[config.mk]
export PLATFORM = asap7
export DESIGN_NAME = alu_nibble_seq_flat
export DESIGN_NICKNAME = d
export VERILOG_FILES = /design/src/rtl/alu_nibble_seq_if.sv /design/src/rtl/alu_nibble_seq.sv /design/src/flat_wrapper.sv
export SDC_FILE = /design/constraint.sdc
export NUM_CORES = 1
export LEC_CHECK = 0
export ABC_CLOCK_PERIOD_IN_PS = 243
export BUFFER_PORTS_ARGS = -buffer_cell BUFx4_ASAP7_75t_R
export CORE_UTILIZATION = 55
export CORNER = BC
export DETAILED_ROUTE_END_ITERATION = 6
export PLACE_DENSITY_LB_ADDON = 0.1
export REMOVE_ABC_BUFFERS = 1
export SYNTH_ARGS = -nofsm -noshare
export SYNTH_HDL_FRONTEND = slang
export SYNTH_SLANG_ARGS = --single-unit
[constraint.sdc]
# times in ps, capacitances in fF
create_clock -name clk -period 243 [get_ports clk]
set_clock_uncertainty 20 [all_clocks]
set_input_delay 48.6 -clock clk [delete_from_list [all_inputs] [get_ports clk]]
set_output_delay 48.6 -clock clk [all_outputs]
set_load 5 [all_outputs]
[src/rtl/alu_nibble_seq_if.sv]
// Command/response and ALU-side signal bundle for alu_nibble_seq.
// slave  : the controller
// master : command source, response consumer and the alu4 datapath
interface alu_nibble_seq_if #(
    parameter int NIBBLES = 4
);
    localparam int W = 4 * NIBBLES;

    logic           cmd_valid;
    logic           cmd_ready;
    logic [2:0]     cmd_op;
    logic [W-1:0]   cmd_a;
    logic [W-1:0]   cmd_b;

    logic           rsp_valid;
    logic           rsp_ready;
    logic [W-1:0]   rsp_result;
    logic           rsp_c;
    logic           rsp_n;
    logic           rsp_z;
    logic           rsp_v;

    logic [2:0]     alu_op;
    logic [3:0]     alu_a;
    logic [3:0]     alu_b;
    logic           alu_ci;
    logic [3:0]     alu_result;
    logic           alu_c;
    logic           alu_v;

    modport slave (
        input  cmd_valid, cmd_op, cmd_a, cmd_b, rsp_ready,
        input  alu_result, alu_c, alu_v,
        output cmd_ready, rsp_valid, rsp_result, rsp_c, rsp_n, rsp_z, rsp_v,
        output alu_op, alu_a, alu_b, alu_ci
    );

    modport master (
        output cmd_valid, cmd_op, cmd_a, cmd_b, rsp_ready,
        output alu_result, alu_c, alu_v,
        input  cmd_ready, rsp_valid, rsp_result, rsp_c, rsp_n, rsp_z, rsp_v,
        input  alu_op, alu_a, alu_b, alu_ci
    );
endinterface

[src/rtl/alu_nibble_seq.sv]
// alu_nibble_seq: runs W-bit commands through a shared 4-bit ALU one nibble
// per cycle (LSB first), chaining carries and building W-bit C/N/Z/V flags.
// Optional feature macro: SEQ_SATURATE_EN (clamp ADD/SUB results on overflow).
module alu_nibble_seq #(
    parameter int NIBBLES = 4
) (
    input  logic             clk,
    input  logic             reset_n,
    alu_nibble_seq_if.slave  bus
);
    localparam int W  = 4 * NIBBLES;
    localparam int IW = (NIBBLES > 1) ? $clog2(NIBBLES) : 1;

    typedef enum logic [1:0] {S_IDLE, S_RUN, S_DONE} state_t;

    state_t          r_state;
    state_t          w_next;

    logic [2:0]      r_op;
    logic [W-1:0]    r_a;
    logic [W-1:0]    r_b;
    logic [W-1:0]    r_res;
    logic [IW-1:0]   r_idx;
    logic            r_c;
    logic            r_v;
    logic            r_zacc;

    logic            w_arith;
    logic            w_sub;
    logic            w_last;
    logic [3:0]      w_a_nib;
    logic [3:0]      w_b_nib;
    logic [W-1:0]    w_out;
    logic            w_z;

    logic            w_cmd_ready;
    logic            w_rsp_valid;
    logic [2:0]      w_alu_op;
    logic [3:0]      w_alu_a;
    logic [3:0]      w_alu_b;
    logic            w_alu_ci;

    // ADD (110) and SUB (111) both go through the ALU's add mode; SUB inverts B
    assign w_arith = (r_op[2:1] == 2'b11);
    assign w_sub   = (r_op == 3'b111);
    assign w_last  = (r_idx == IW'(NIBBLES - 1));
    assign w_a_nib = r_a[{r_idx, 2'b00} +: 4];
    assign w_b_nib = r_b[{r_idx, 2'b00} +: 4];

`ifdef SEQ_SATURATE_EN
    // overflowed ADD/SUB clamps toward the sign the wrapped result carries
    assign w_out = (w_arith && r_v) ?
                   (r_res[W-1] ? {1'b1, {(W-1){1'b0}}} : {1'b0, {(W-1){1'b1}}}) :
                   r_res;
    // a clamped value is never zero
    assign w_z   = r_zacc && !(w_arith && r_v);
`else
    assign w_out = r_res;
    assign w_z   = r_zacc;
`endif

    // state register
    always_ff @(posedge clk) begin
        if (!reset_n) r_state <= S_IDLE;
        else          r_state <= w_next;
    end

    // next state, handshake and ALU drive; ALU outputs are zero outside RUN
    always_comb begin
        w_next      = r_state;
        w_cmd_ready = 1'b0;
        w_rsp_valid = 1'b0;
        w_alu_op    = 3'b000;
        w_alu_a     = 4'h0;
        w_alu_b     = 4'h0;
        w_alu_ci    = 1'b0;
        case (r_state)
            S_IDLE: begin
                w_cmd_ready = 1'b1;
                if (bus.cmd_valid) w_next = S_RUN;
            end
            S_RUN: begin
                w_alu_a = w_a_nib;
                if (w_arith) begin
                    w_alu_op = 3'b110;
                    w_alu_b  = w_sub ? ~w_b_nib : w_b_nib;
                    w_alu_ci = (r_idx == '0) ? w_sub : r_c;
                end else begin
                    w_alu_op = r_op;
                    w_alu_b  = w_b_nib;
                end
                if (w_last) w_next = S_DONE;
            end
            S_DONE: begin
                w_rsp_valid = 1'b1;
                if (bus.rsp_ready) w_next = S_IDLE;
            end
            default: w_next = S_IDLE;
        endcase
    end

    // command latch and per-nibble accumulation of result and flags
    always_ff @(posedge clk) begin
        if (!reset_n) begin
            r_op   <= '0;
            r_a    <= '0;
            r_b    <= '0;
            r_res  <= '0;
            r_idx  <= '0;
            r_c    <= 1'b0;
            r_v    <= 1'b0;
            r_zacc <= 1'b0;
        end else begin
            case (r_state)
                S_IDLE: begin
                    if (bus.cmd_valid) begin
                        r_op   <= bus.cmd_op;
                        r_a    <= bus.cmd_a;
                        r_b    <= bus.cmd_b;
                        r_res  <= '0;
                        r_idx  <= '0;
                        r_c    <= 1'b0;
                        r_v    <= 1'b0;
                        r_zacc <= 1'b1;
                    end
                end
                S_RUN: begin
                    r_res[{r_idx, 2'b00} +: 4] <= bus.alu_result;
                    r_c    <= w_arith & bus.alu_c;
                    r_zacc <= r_zacc & (bus.alu_result == 4'h0);
                    if (w_last) r_v   <= w_arith & bus.alu_v;
                    else        r_idx <= r_idx + 1'b1;
                end
                default: ;
            endcase
        end
    end

    // response fields are only presented while the response is pending
    assign bus.cmd_ready  = w_cmd_ready;
    assign bus.rsp_valid  = w_rsp_valid;
    assign bus.rsp_result = w_rsp_valid ? w_out : '0;
    assign bus.rsp_c      = w_rsp_valid & r_c;
    assign bus.rsp_n      = w_rsp_valid & w_out[W-1];
    assign bus.rsp_z      = w_rsp_valid & w_z;
    assign bus.rsp_v      = w_rsp_valid & r_v;
    assign bus.alu_op     = w_alu_op;
    assign bus.alu_a      = w_alu_a;
    assign bus.alu_b      = w_alu_b;
    assign bus.alu_ci     = w_alu_ci;
endmodule
[src/flat_wrapper.sv]
// flat-port wrapper written by rule: the top's interface ports become plain ports
module alu_nibble_seq_flat 
#(
    parameter int NIBBLES = 4
)
  (clk, reset_n, bus_cmd_valid, bus_cmd_op, bus_cmd_a, bus_cmd_b, bus_rsp_ready, bus_alu_result, bus_alu_c, bus_alu_v, bus_cmd_ready, bus_rsp_valid, bus_rsp_result, bus_rsp_c, bus_rsp_n, bus_rsp_z, bus_rsp_v, bus_alu_op, bus_alu_a, bus_alu_b, bus_alu_ci);
  alu_nibble_seq_if #(.NIBBLES(NIBBLES)) bus_i ();
  input  logic clk;
  input  logic reset_n;
  input wire logic [$bits(bus_i.cmd_valid)-1:0] bus_cmd_valid;
  input wire logic [$bits(bus_i.cmd_op)-1:0] bus_cmd_op;
  input wire logic [$bits(bus_i.cmd_a)-1:0] bus_cmd_a;
  input wire logic [$bits(bus_i.cmd_b)-1:0] bus_cmd_b;
  input wire logic [$bits(bus_i.rsp_ready)-1:0] bus_rsp_ready;
  input wire logic [$bits(bus_i.alu_result)-1:0] bus_alu_result;
  input wire logic [$bits(bus_i.alu_c)-1:0] bus_alu_c;
  input wire logic [$bits(bus_i.alu_v)-1:0] bus_alu_v;
  output wire logic [$bits(bus_i.cmd_ready)-1:0] bus_cmd_ready;
  output wire logic [$bits(bus_i.rsp_valid)-1:0] bus_rsp_valid;
  output wire logic [$bits(bus_i.rsp_result)-1:0] bus_rsp_result;
  output wire logic [$bits(bus_i.rsp_c)-1:0] bus_rsp_c;
  output wire logic [$bits(bus_i.rsp_n)-1:0] bus_rsp_n;
  output wire logic [$bits(bus_i.rsp_z)-1:0] bus_rsp_z;
  output wire logic [$bits(bus_i.rsp_v)-1:0] bus_rsp_v;
  output wire logic [$bits(bus_i.alu_op)-1:0] bus_alu_op;
  output wire logic [$bits(bus_i.alu_a)-1:0] bus_alu_a;
  output wire logic [$bits(bus_i.alu_b)-1:0] bus_alu_b;
  output wire logic [$bits(bus_i.alu_ci)-1:0] bus_alu_ci;
  assign bus_i.cmd_valid = bus_cmd_valid;
  assign bus_i.cmd_op = bus_cmd_op;
  assign bus_i.cmd_a = bus_cmd_a;
  assign bus_i.cmd_b = bus_cmd_b;
  assign bus_i.rsp_ready = bus_rsp_ready;
  assign bus_i.alu_result = bus_alu_result;
  assign bus_i.alu_c = bus_alu_c;
  assign bus_i.alu_v = bus_alu_v;
  assign bus_cmd_ready = bus_i.cmd_ready;
  assign bus_rsp_valid = bus_i.rsp_valid;
  assign bus_rsp_result = bus_i.rsp_result;
  assign bus_rsp_c = bus_i.rsp_c;
  assign bus_rsp_n = bus_i.rsp_n;
  assign bus_rsp_z = bus_i.rsp_z;
  assign bus_rsp_v = bus_i.rsp_v;
  assign bus_alu_op = bus_i.alu_op;
  assign bus_alu_a = bus_i.alu_a;
  assign bus_alu_b = bus_i.alu_b;
  assign bus_alu_ci = bus_i.alu_ci;
  alu_nibble_seq #(.NIBBLES(NIBBLES)) u_core (.clk(clk), .reset_n(reset_n), .bus(bus_i));
endmodule
==> results of run 1 <==
## layer usage
layer | vias to the layer above | part of all wire | global-route usage
M1 | 1376 | - | -
M2 | 1843 | 0.40 | 0.2034
M3 | 214 | 0.46 | 0.1690
M4 | 50 | 0.083 | 0.03243
M5 | 0 | 0.052 | 0.04549
M6 | 0 | 0 | 0
M7 | - | 0 | 0
## cell usage in the layout (no fill, tap or decap), types with 3 or more instances in the layout
cell type  Yosys  routed
DFFHQNx1      58      56
OA211x2       53      53
BUFx4          0      52
NAND2x1       38      37
INVx1         37      34
AND3x1        31      30
OA21x2        26      26
BUFx6f         4      24
OR2x2         19      19
BUFx3          4      18
NOR2x1        16      15
BUFx4f         0      15
AND2x2        15      14
BUFx2         21       9
OR3x1          7       7
AND4x1         7       7
OAI21x1        5       5
INVx2          0       3
OR4x1          3       3
INVx3          0       3
## final cells by class
| type | instances | share of cell area |
|---|---|---|
| clock inverter | 3 | 0.003851 |
| clock buffer | 13 | 0.02388 |
| timing repair buffer | 107 | 0.2095 |
| multi-input combinational | 228 | 0.4023 |
| inverter | 37 | 0.02927 |
| sequential | 58 | 0.2983 |
| tap | 64 | 0.03286 |
## registers in the layout, summed over array words and instances, names as in the netlist
signal,count
u_core.r_b,16
u_core.r_zacc,1
u_core.r_op,3
u_core.r_v,1
u_core.r_res,16
u_core.r_state,2
u_core.r_c,1
u_core.r_a,16
u_core.r_idx,2
## power by group through the flow
| stage | Clock (uW) | Sequential (uW) | Combinational (uW) |
|---|---|---|---|
| 2_1_floorplan | 0 | 420 | 112 |
| 3_3_place_gp | 0 | 413 | 174 |
| 3_5_place_dp | 0 | 413 | 175 |
| 4_1_cts | 270 | 399 | 183 |
| 5_1_grt | 282 | 400 | 194 |
| 6_report | 270 | 399 | 187 |
## final timing paths
| path | cells after the start | slack, ps | end | start |
|---|---|---|---|---|
| min | 2 | 6 | u_core.r_b[2]$_SDFFE_PN0P_ | bus_cmd_b[2] |
| max | 6 | -27 | bus_alu_b[3] | u_core.r_idx[0]$_SDFFE_PN0P_ |
| max reg2reg | 8 | 7 | u_core.r_a[7]$_SDFFE_PN0P_ | u_core.r_state[1]$_SDFFE_PN0P_ |
| min reg2reg | 2 | 32 | u_core.r_a[14]$_SDFFE_PN0P_ | u_core.r_a[14]$_SDFFE_PN0P_ |
## metrics by stage
step | hold WS [ps] | std cells | setup slack, ps | cell area, sq um | utilization
floorplan | 28.83 | 323 | -42.56 | 41.19 | -
global placement | 30.89 | 478 | 19.83 | 52.39 | 0.6846
detailed placement | 31.27 | 478 | 17.06 | 52.39 | 0.6846
CTS | 5.376 | 498 | -27.14 | 54.85 | 0.7168
global route | 2.657 | 510 | -32.94 | 56.79 | 0.7422
finish | 6.100 | 510 | -27.17 | 56.79 | 0.7422
## logic make-up (layout without fill, tap and decap cells)
logic type,count (synthesis),after routing
flops,58,58
buf+inv,66,160
compound gates,89,89
simple gates,139,139
## worst max-delay path, delay by kind of cell, from the launching register on
kind,cells,cell delay [ps]
flops,1,52
simple gates,3,40
buf+inv,2,34
compound gates,1,28
## repair_timing
| action | 4_1_cts | 5_1_grt |
|---|---|---|
| cloned | 2 | 1 |
| setup endpoints to repair | 30 | 30 |
| resized for setup | 22 | 42 |
| setup buffers | 2 | 12 |
| pin swaps | 0 | 3 |
==> metrics, run 1 <==
crit path kind reg -> out; first-pass GRT wire length between 1000 and 1500 um; antenna-violating nets left 0; Net Sw Frac 0.2792; Synth Register Bits a little under 60; Power Total ~860 uW; via count 3483; Mean Syn Cell Area ~0.12 sq um; vias per std cell 6.829; Clk pwr share 0.316; largest family of logic cells by synthesized area simple AND/OR/NAND/NOR gates; Pwr Density ~15000 mW/mm^2; adder-cell share of the synthesized area 0; Setup TNS -304.0 ps; violated checks negative setup slack; die width 10.91 um; sequential area share after synthesis 0.3874; CTS Hold Buffers Added 0; CTS tree done; Pleak 0.04155 uW; Least-Margin Pin Slew 91.72 ps; Gate power share 0.219; Skew-Pair Late Insertion Delay roughly 44 ps; CTS sink count 58; Post-synth ARST share 0; number of global-route vias before repair roughly 3300; post-DP HPWL between 600 and 700 um; Worst setup EP type primary output; Slew Limit Fails 0; per-cell routed wire length 1.765 um; maximum vdd drop approximately 0.0038 V; GP Congestion 0.5123; root buffer selected by CTS BUFx2; post-synth top area share 0.3874; Filler Cell Count roughly 400; ANT cells 0; Critical Path, Cell by Cell BUFx6f -> NAND2x1 -> OA211x2 -> OR3x1 -> NAND2x1 -> BUFx6f; yosys warns 1; RSZ-0062 raised after global routing true; routed wl M3 around 420 um; ys flop type DFFHQNx1; synth top area cells DFFHQNx1 (39%), OA211x2 (14%), NAND2x1 (7.6%), AND3x1 (6.2%), OA21x2 (6.1%); multi-input logic area roughly 23 sq um; largest net degree at the start of global routing 59; clk buf depth 2; fin crit period roughly 270 ps; H-Tree Depth 3; wire length on M4 75 um; initial core utilization 0.5705; FF+latch area approximately 17 sq um; P&R area growth vs syn 30.09%; max cap viols 0; PnR worst setup slack -27.17 ps; final setup violation count 22; final period utilization 1.112; slowest cell delay on critical path approximately 52 ps; Int Pwr just over 600 uW; top cells by count, synth DFFHQNx1 (58), OA211x2 (53), NAND2x1 (38); cell row count 32; Compound-Gate Fraction of Synth Area 0.2318; simple logic cell fraction of the synthesized area 0.2872; CP Data Arrival Time 202 ps; Hold Crit Class in -> reg; Crit path required time around 170 ps; Netlist Area Pre-Place approximately 44 sq um; clock buffer count from CTS 9; Clk pin slew, worst setup/hold paths 24 ps; Synth cell types 23; most frequent cell after synthesis DFFHQNx1; CP max stage cell DFFHQNx2; GRT overflow 0; Max Freq about 3700 MHz; DRC 0; Post-Synthesis Cells about 350; initial DRC count 95; DRT M2 WL between 300 and 400 um; Die ar. ~120 sq um; Port-buffer cells 78; final hold violations 0; CP Launch Type flop; post-synth top area cell DFFHQNx1; Switch Pwr roughly 240 uW; all-layer global routing usage 0.09164; sequential share of power 0.466; final wirelength approximately 900 um; status finished with violations; Layout Nets 486; crit-path max FO 7; io pins between 70 and 80; share of cells above drive strength 1 0.5561; DR pass1 iterations 4; worst rel slew slack 0.7134; Core Area 76.52 sq um; post-synthesis xor/xnor area fraction 0; Die Y 10.91 um
(Power assumes the default switching activity.)
==> run 2, diff against run 1 <==
--- a/config.mk
+++ b/config.mk
@@ -7,7 +7,7 @@
 export LEC_CHECK = 0
 export ABC_CLOCK_PERIOD_IN_PS = 243
 export BUFFER_PORTS_ARGS = -buffer_cell BUFx4_ASAP7_75t_R
-export CORE_UTILIZATION = 55
+export CORE_UTILIZATION = 50
 export CORNER = BC
 export DETAILED_ROUTE_END_ITERATION = 6
 export PLACE_DENSITY_LB_ADDON = 0.1
==> run 2 against run 1 <==
  * Critical endpoint unchanged
  * The flow still finishes with violations (negative setup slack)
  * Total power rose by 16%
  * Via count shrank 1.5%
  * Register-to-register slack worse by 3 ps
  * Combinational power up 5%
==> metrics, run 2 (synthesis results as in run 1) <==
clock buffer count from CTS 9 (unchanged); root buffer selected by CTS BUFx2; initial DRC count 82 (-14%); final hold violations 0 (unchanged); Setup crit start u_core.r_idx[0]$_SDFFE_PN0P_; most common cell after layout, fill and taps aside BUFx4; Placed Cells 482 (+0.84%); die width 11.34 um (+4.0%); share of cells above drive strength 1 0.5610 (+0.004922); Max Freq 3707 MHz (+0.16%); crit path kind reg -> out; Critical Path, Cell by Cell BUFx3 -> OA211x2 -> OR3x1 -> NAND2x1 -> BUFx6f; CP Launch Type flop; ANT cells 0 (unchanged); CTS sink count 58 (unchanged); Worst setup EP type primary output; CTS Hold Buffers Added 0 (unchanged); first-pass GRT wire length 1461 um (+1.7%); Die Y 11.34 um (+4.0%); placed inst area 52.62 sq um (+0.45%); final setup violation count 12 (-45%); Port-buffer cells 78 (unchanged); P&R area growth vs syn 33.77%; H-Tree Depth 3 (unchanged); DRC 0 (unchanged); Hold Path Origin bus_cmd_a[3]; Power Total 990.6 uW (+16%); Worst Path Buf+Inv 2 (unchanged); via count 3430 (-1.5%); fin area 58.39 sq um (+2.8%); largest net degree at the start of global routing 59 (unchanged); GP Congestion 0.5302 (+3.5%); io pins 79 (unchanged); RSZ-0062 raised after global routing true; CP Data Arrival Time 201 ps (about the same); max cap viols 0 (unchanged); Slew Limit Fails 0 (unchanged); cell row count 34 (+6.3%); crit-path max FO 12 (+5); maximum vdd drop 0.006313 V (+68%); GRT overflow 0 (unchanged); clk buf depth 2 (unchanged); CTS tree done; Core Area 85.26 sq um (+11%); final wirelength 897 um (-0.33%); DR pass1 iterations 3 (-1); antenna-violating nets left 0 (unchanged); Die ar. 128.7 sq um (+8.1%); Skew-Pair Late Insertion Delay 44 ps (about the same); PnR worst setup slack -26.72 ps (+0.4438 ps); fin cells 519 (+1.8%); slowest cell delay on critical path 53 ps (about the same); Clk pin slew, worst setup/hold paths 24 ps (about the same); final period utilization 1.110 (-0.001826); Crit path required time 174 ps (about the same); status finished with violations; crit-path leading delay family flip-flops; initial core utilization 0.5120 (-0.05853); commonest non-fill, non-tap cells in the layout BUFx4 (57), DFFHQNx1 (56), OA211x2 (53); violated checks negative setup slack; Layout Nets 491 (+1.0%); fin crit period 269.7 ps (-0.4438 ps); all-layer global routing usage 0.08853 (-0.003112); Top Registers u_core.r_a: 16 flops, u_core.r_b: 16 flops, u_core.r_res: 16 flops; hold_ws 6.318 ps (+0.2174 ps); Pwr Density 16960 mW/mm^2 (+13%); post-DP HPWL 609.5 um (+0.43%); Least-Margin Pin Slew 96.09 ps (+4.371 ps); Hold Crit Class in -> reg; vias per std cell 6.609 (-3.2%); Pleak 0.04349 uW (+4.7%); per-cell routed wire length 1.728 um (-2.1%); number of global-route vias before repair 3303 (+0.98%); CP max stage cell DFFHQNx2; Reg-to-Reg Start u_core.r_state[1]$_SDFFE_PN0P_; pre-CTS WS 17.44 ps (+0.3784 ps); worst rel slew slack 0.6997 (-0.01366)
==> run 2: stage by stage <==
step           setup TNS [ps]  utilization
2_1_floorplan          -898.1            -
3_3_place_gp                0       0.6171
3_5_place_dp                0       0.6171
4_1_cts                -222.1       0.6684
5_1_grt                -298.6       0.6849
6_report               -207.1       0.6849
==> run 2: power by group <==
| part | switching [uW] | total (uW) | internal [uW] |
|---|---|---|---|
| Clock | 140 | 395 | 255 |
| Sequential | 13.4 | 399 | 385 |
| Combinational | 87.8 | 197 | 109 |
==> run 2: layout make-up <==
class | count | area (sq um)
flip-flops and latches | 58 | 16.94
clock buffers | 16 | 2.420
multi-input cells | 228 | 22.83
inverters | 37 | 1.677
repair buffers | 112 | 12.54
well taps | 68 | 1.983
fillers | 470 | 26.87
==> run 2: repair_timing <==
| action | CTS | global route |
|---|---|---|
| endpoints found under the hold margin | 0 | 0 |
| setup endpoints to repair | 31 | 34 |
| setup buffers | 11 | 6 |
| cloned | 3 | 1 |
| pin swaps | 7 | 5 |
| gates resized for setup | 29 | 33 |
==> run 2: final timing paths <==
path              slack [ps]                          to  cells after the start
hold / removal             6  u_core.r_a[3]$_SDFFE_PN0P_                      2
hold reg to reg           32  u_core.r_b[6]$_SDFFE_PN0P_                      2
setup / recovery         -27                bus_alu_b[3]                      5
setup reg to reg           4     u_core.r_v$_SDFFE_PN0P_                      8
==> run 2: routing by layer <==
metal / global-route usage / wire length (um)
M7: 0 / 0
M6: 0 / 0
M5: 0.03231 / 33
M4: 0.02955 / 76
M3: 0.1789 / 438
M2: 0.1911 / 349
==> run 3, diff against run 2 <==
--- a/config.mk
+++ b/config.mk
@@ -12,6 +12,7 @@
 export DETAILED_ROUTE_END_ITERATION = 6
 export PLACE_DENSITY_LB_ADDON = 0.1
 export REMOVE_ABC_BUFFERS = 1
+export SKIP_LAST_GASP = 1
 export SYNTH_ARGS = -nofsm -noshare
 export SYNTH_HDL_FRONTEND = slang
 export SYNTH_SLANG_ARGS = --single-unit
==> constraint.sdc (replaced) <==
# times in ps, capacitances in fF
create_clock -name clk -period 243 [get_ports clk]
set_clock_uncertainty 20 [all_clocks]
set_input_delay 36.45 -clock clk [delete_from_list [all_inputs] [get_ports clk]]
set_output_delay 36.45 -clock clk [all_outputs]
set_load 5 [all_outputs]
==> run 3 against run 2 <==
  * The flow still finishes with violations (negative setup slack)
  * First-iteration DRC count up 24%
  * Largest cell class unchanged
  * Critical path depth is the same
  * Final cell count rose by 0.58%
  * Register-to-register slack improved by 29 ps
  * Highest routed layer unchanged
  * Fmax grew 4.6%
  * Count of clock-buffer cells in the layout down 1
  * Non-clock buffer count is 3 higher
  * Clock power decreased by 10%
  * Sequential share of layout area rose by 0.62 points
  * Cell area fell by 2.2%
  * Total power is 4.7% lower
  * Core utilization is 1.5 points lower
==> metrics, run 3 (synthesis results as in run 1) <==
Layout Nets 494 (+0.61%); crit path kind reg -> out; Die Y 11.34 um (unchanged); CTS tree done; final setup violation count 12 (unchanged); DR pass1 iterations 4 (+1); Clk pin slew, worst setup/hold paths 23 ps (about the same); FF+latch area 16.91 sq um (-0.17%); GRT overflow 0 (unchanged); maximum vdd drop 0.004928 V (-22%); PnR worst setup slack -14.95 ps (+11.77 ps); Core Area 85.26 sq um (unchanged); Port-buffer cells 78 (unchanged); cell row count 34 (unchanged); root buffer selected by CTS BUFx2; max cap viols 0 (unchanged); Worst R2R Setup Slack 33 ps (+29 ps); CP max stage cell DFFHQNx1; largest net degree at the start of global routing 59 (unchanged); io pins 79 (unchanged); clock buffer count from CTS 9 (unchanged); vias per std cell 6.489 (-1.8%); Critical Path, Cell by Cell OR3x1 -> OR3x1 -> OR3x1 -> NAND2x1 -> BUFx6f; die width 11.34 um (unchanged); Worst setup EP type primary output; Crit path required time 187 ps (+12 ps); CP Launch Type flop; Pwr Density 16530 mW/mm^2 (-2.5%); Max Freq 3877 MHz (+4.6%); Slew Limit Fails 0 (unchanged); Skew-Pair Late Insertion Delay 45 ps (about the same); first-pass GRT wire length 1442 um (-1.3%); Core Util, Final 0.6695 (-0.01539); Die ar. 128.7 sq um (unchanged); fin cells 522 (+0.58%); worst rel slew slack 0.7454 (+0.04567); crit-path max FO 4 (-8); violated checks negative setup slack; final wirelength 871 um (-2.9%); worst hold path cell count 3 (+1); clk buf depth 2 (unchanged); Pleak 0.04010 uW (-7.8%); most common cell after layout, fill and taps aside BUFx4; initial DRC count 102 (+24%); number of global-route vias before repair 3338 (+1.1%); commonest non-fill, non-tap cells in the layout BUFx4 (70), DFFHQNx1 (58), OA211x2 (53); RSZ-0062 raised after global routing true; GP Congestion 0.5318 (+0.30%); initial core utilization 0.5120 (unchanged); Least-Margin Pin Slew 81.48 ps (-14.61 ps); most used cell along the critical path OR3x1; final hold violations 0 (unchanged); slowest cell delay on critical path 46 ps (-6 ps); all-layer global routing usage 0.08826 (-0.0002625); Hold Crit Class in -> reg; antenna-violating nets left 0 (unchanged); via count 3387 (-1.3%); Placed Cells 480 (-0.41%); per-cell routed wire length 1.669 um (-3.5%); status finished with violations; fin crit period 258.0 ps (-11.77 ps); FF-to-FF path depth 5 (-3); DRC 0 (unchanged); post-DP HPWL 604.3 um (-0.85%); share of cells above drive strength 1 0.5507 (-0.01031); final period utilization 1.062 (-0.04844); Filler Cell Count 485 (+3.2%); H-Tree Depth 3 (unchanged); P&R area growth vs syn 30.76%; ANT cells 0 (unchanged); CTS sink count 58 (unchanged); multi-input logic area 22.77 sq um (-0.26%); CP Data Arrival Time 202 ps (about the same); Top Registers u_core.r_a: 16 flops, u_core.r_b: 16 flops, u_core.r_res: 16 flops
[run 3: report_power, final]
group | internal, uW | total [uW] | switching, uW
sequential | 385 | 398 | 13.1
clock | 212 | 354 | 142
combinational | 105 | 192 | 86.2
[run 3: through the flow]
stage	setup TNS [ps]	cell area, sq um	hold WS (ps)	setup slack (ps)	power [uW]
detailed placement	0	52.21	30.83	27.05	586.2
global route	-206.4	57.08	2.795	-24.28	965.7
finish	-79.43	57.08	5.499	-14.95	943.8
floorplan	-679.4	41.19	16.68	-30.41	532.0
CTS	-97.91	56.69	1.022	-18.15	942.5
global placement	0	52.21	31.28	29.34	584.9
[run 3: layer usage]
metal	routed length (um)	global-route usage	vias up
M1	-	-	1392
M2	332	0.1887	1777
M3	413	0.1745	168
M4	81	0.03277	50
M5	43	0.03631	0
M6	0	0	0
M7	0	0	-
[run 3: area by class of cell]
| type | instances | share of cell area |
|---|---|---|
| clock buffer | 15 | 0.03627 |
| clock inverter | 1 | 0.001277 |
| inverter | 37 | 0.02861 |
| multi-input combinational | 228 | 0.3990 |
| sequential | 58 | 0.2963 |
| tap | 68 | 0.03474 |
| timing repair buffer | 115 | 0.2038 |
[run 3: worst max-delay path: cells and delay by family (launching register included)]
| family | cells | cell delay, ps |
|---|---|---|
| flip-flops | 1 | 46 |
| AND/OR/NAND/NOR | 4 | 93 |
| buffers and inverters | 1 | 15 |
[run 3: worst paths after layout]
path	start	to
hold reg to reg	u_core.r_b[5]$_SDFFE_PN0P_	u_core.r_b[5]$_SDFFE_PN0P_
setup reg to reg	u_core.r_state[1]$_SDFFE_PN0P_	u_core.r_v$_SDFFE_PN0P_
setup / recovery	u_core.r_op[1]$_SDFFE_PN0P_	bus_alu_b[3]
hold / removal	bus_alu_result[1]	u_core.r_res[1]$_SDFFE_PN0P_
[run 3: what timing repair did]
item,CTS,global route
endpoints found under the hold margin,19,1
setup buffers,2,2
hold buffers,19,1
gates cloned,2,0
endpoints found under the setup margin,12,18
pin swaps,7,2
gates resized for setup,28,3
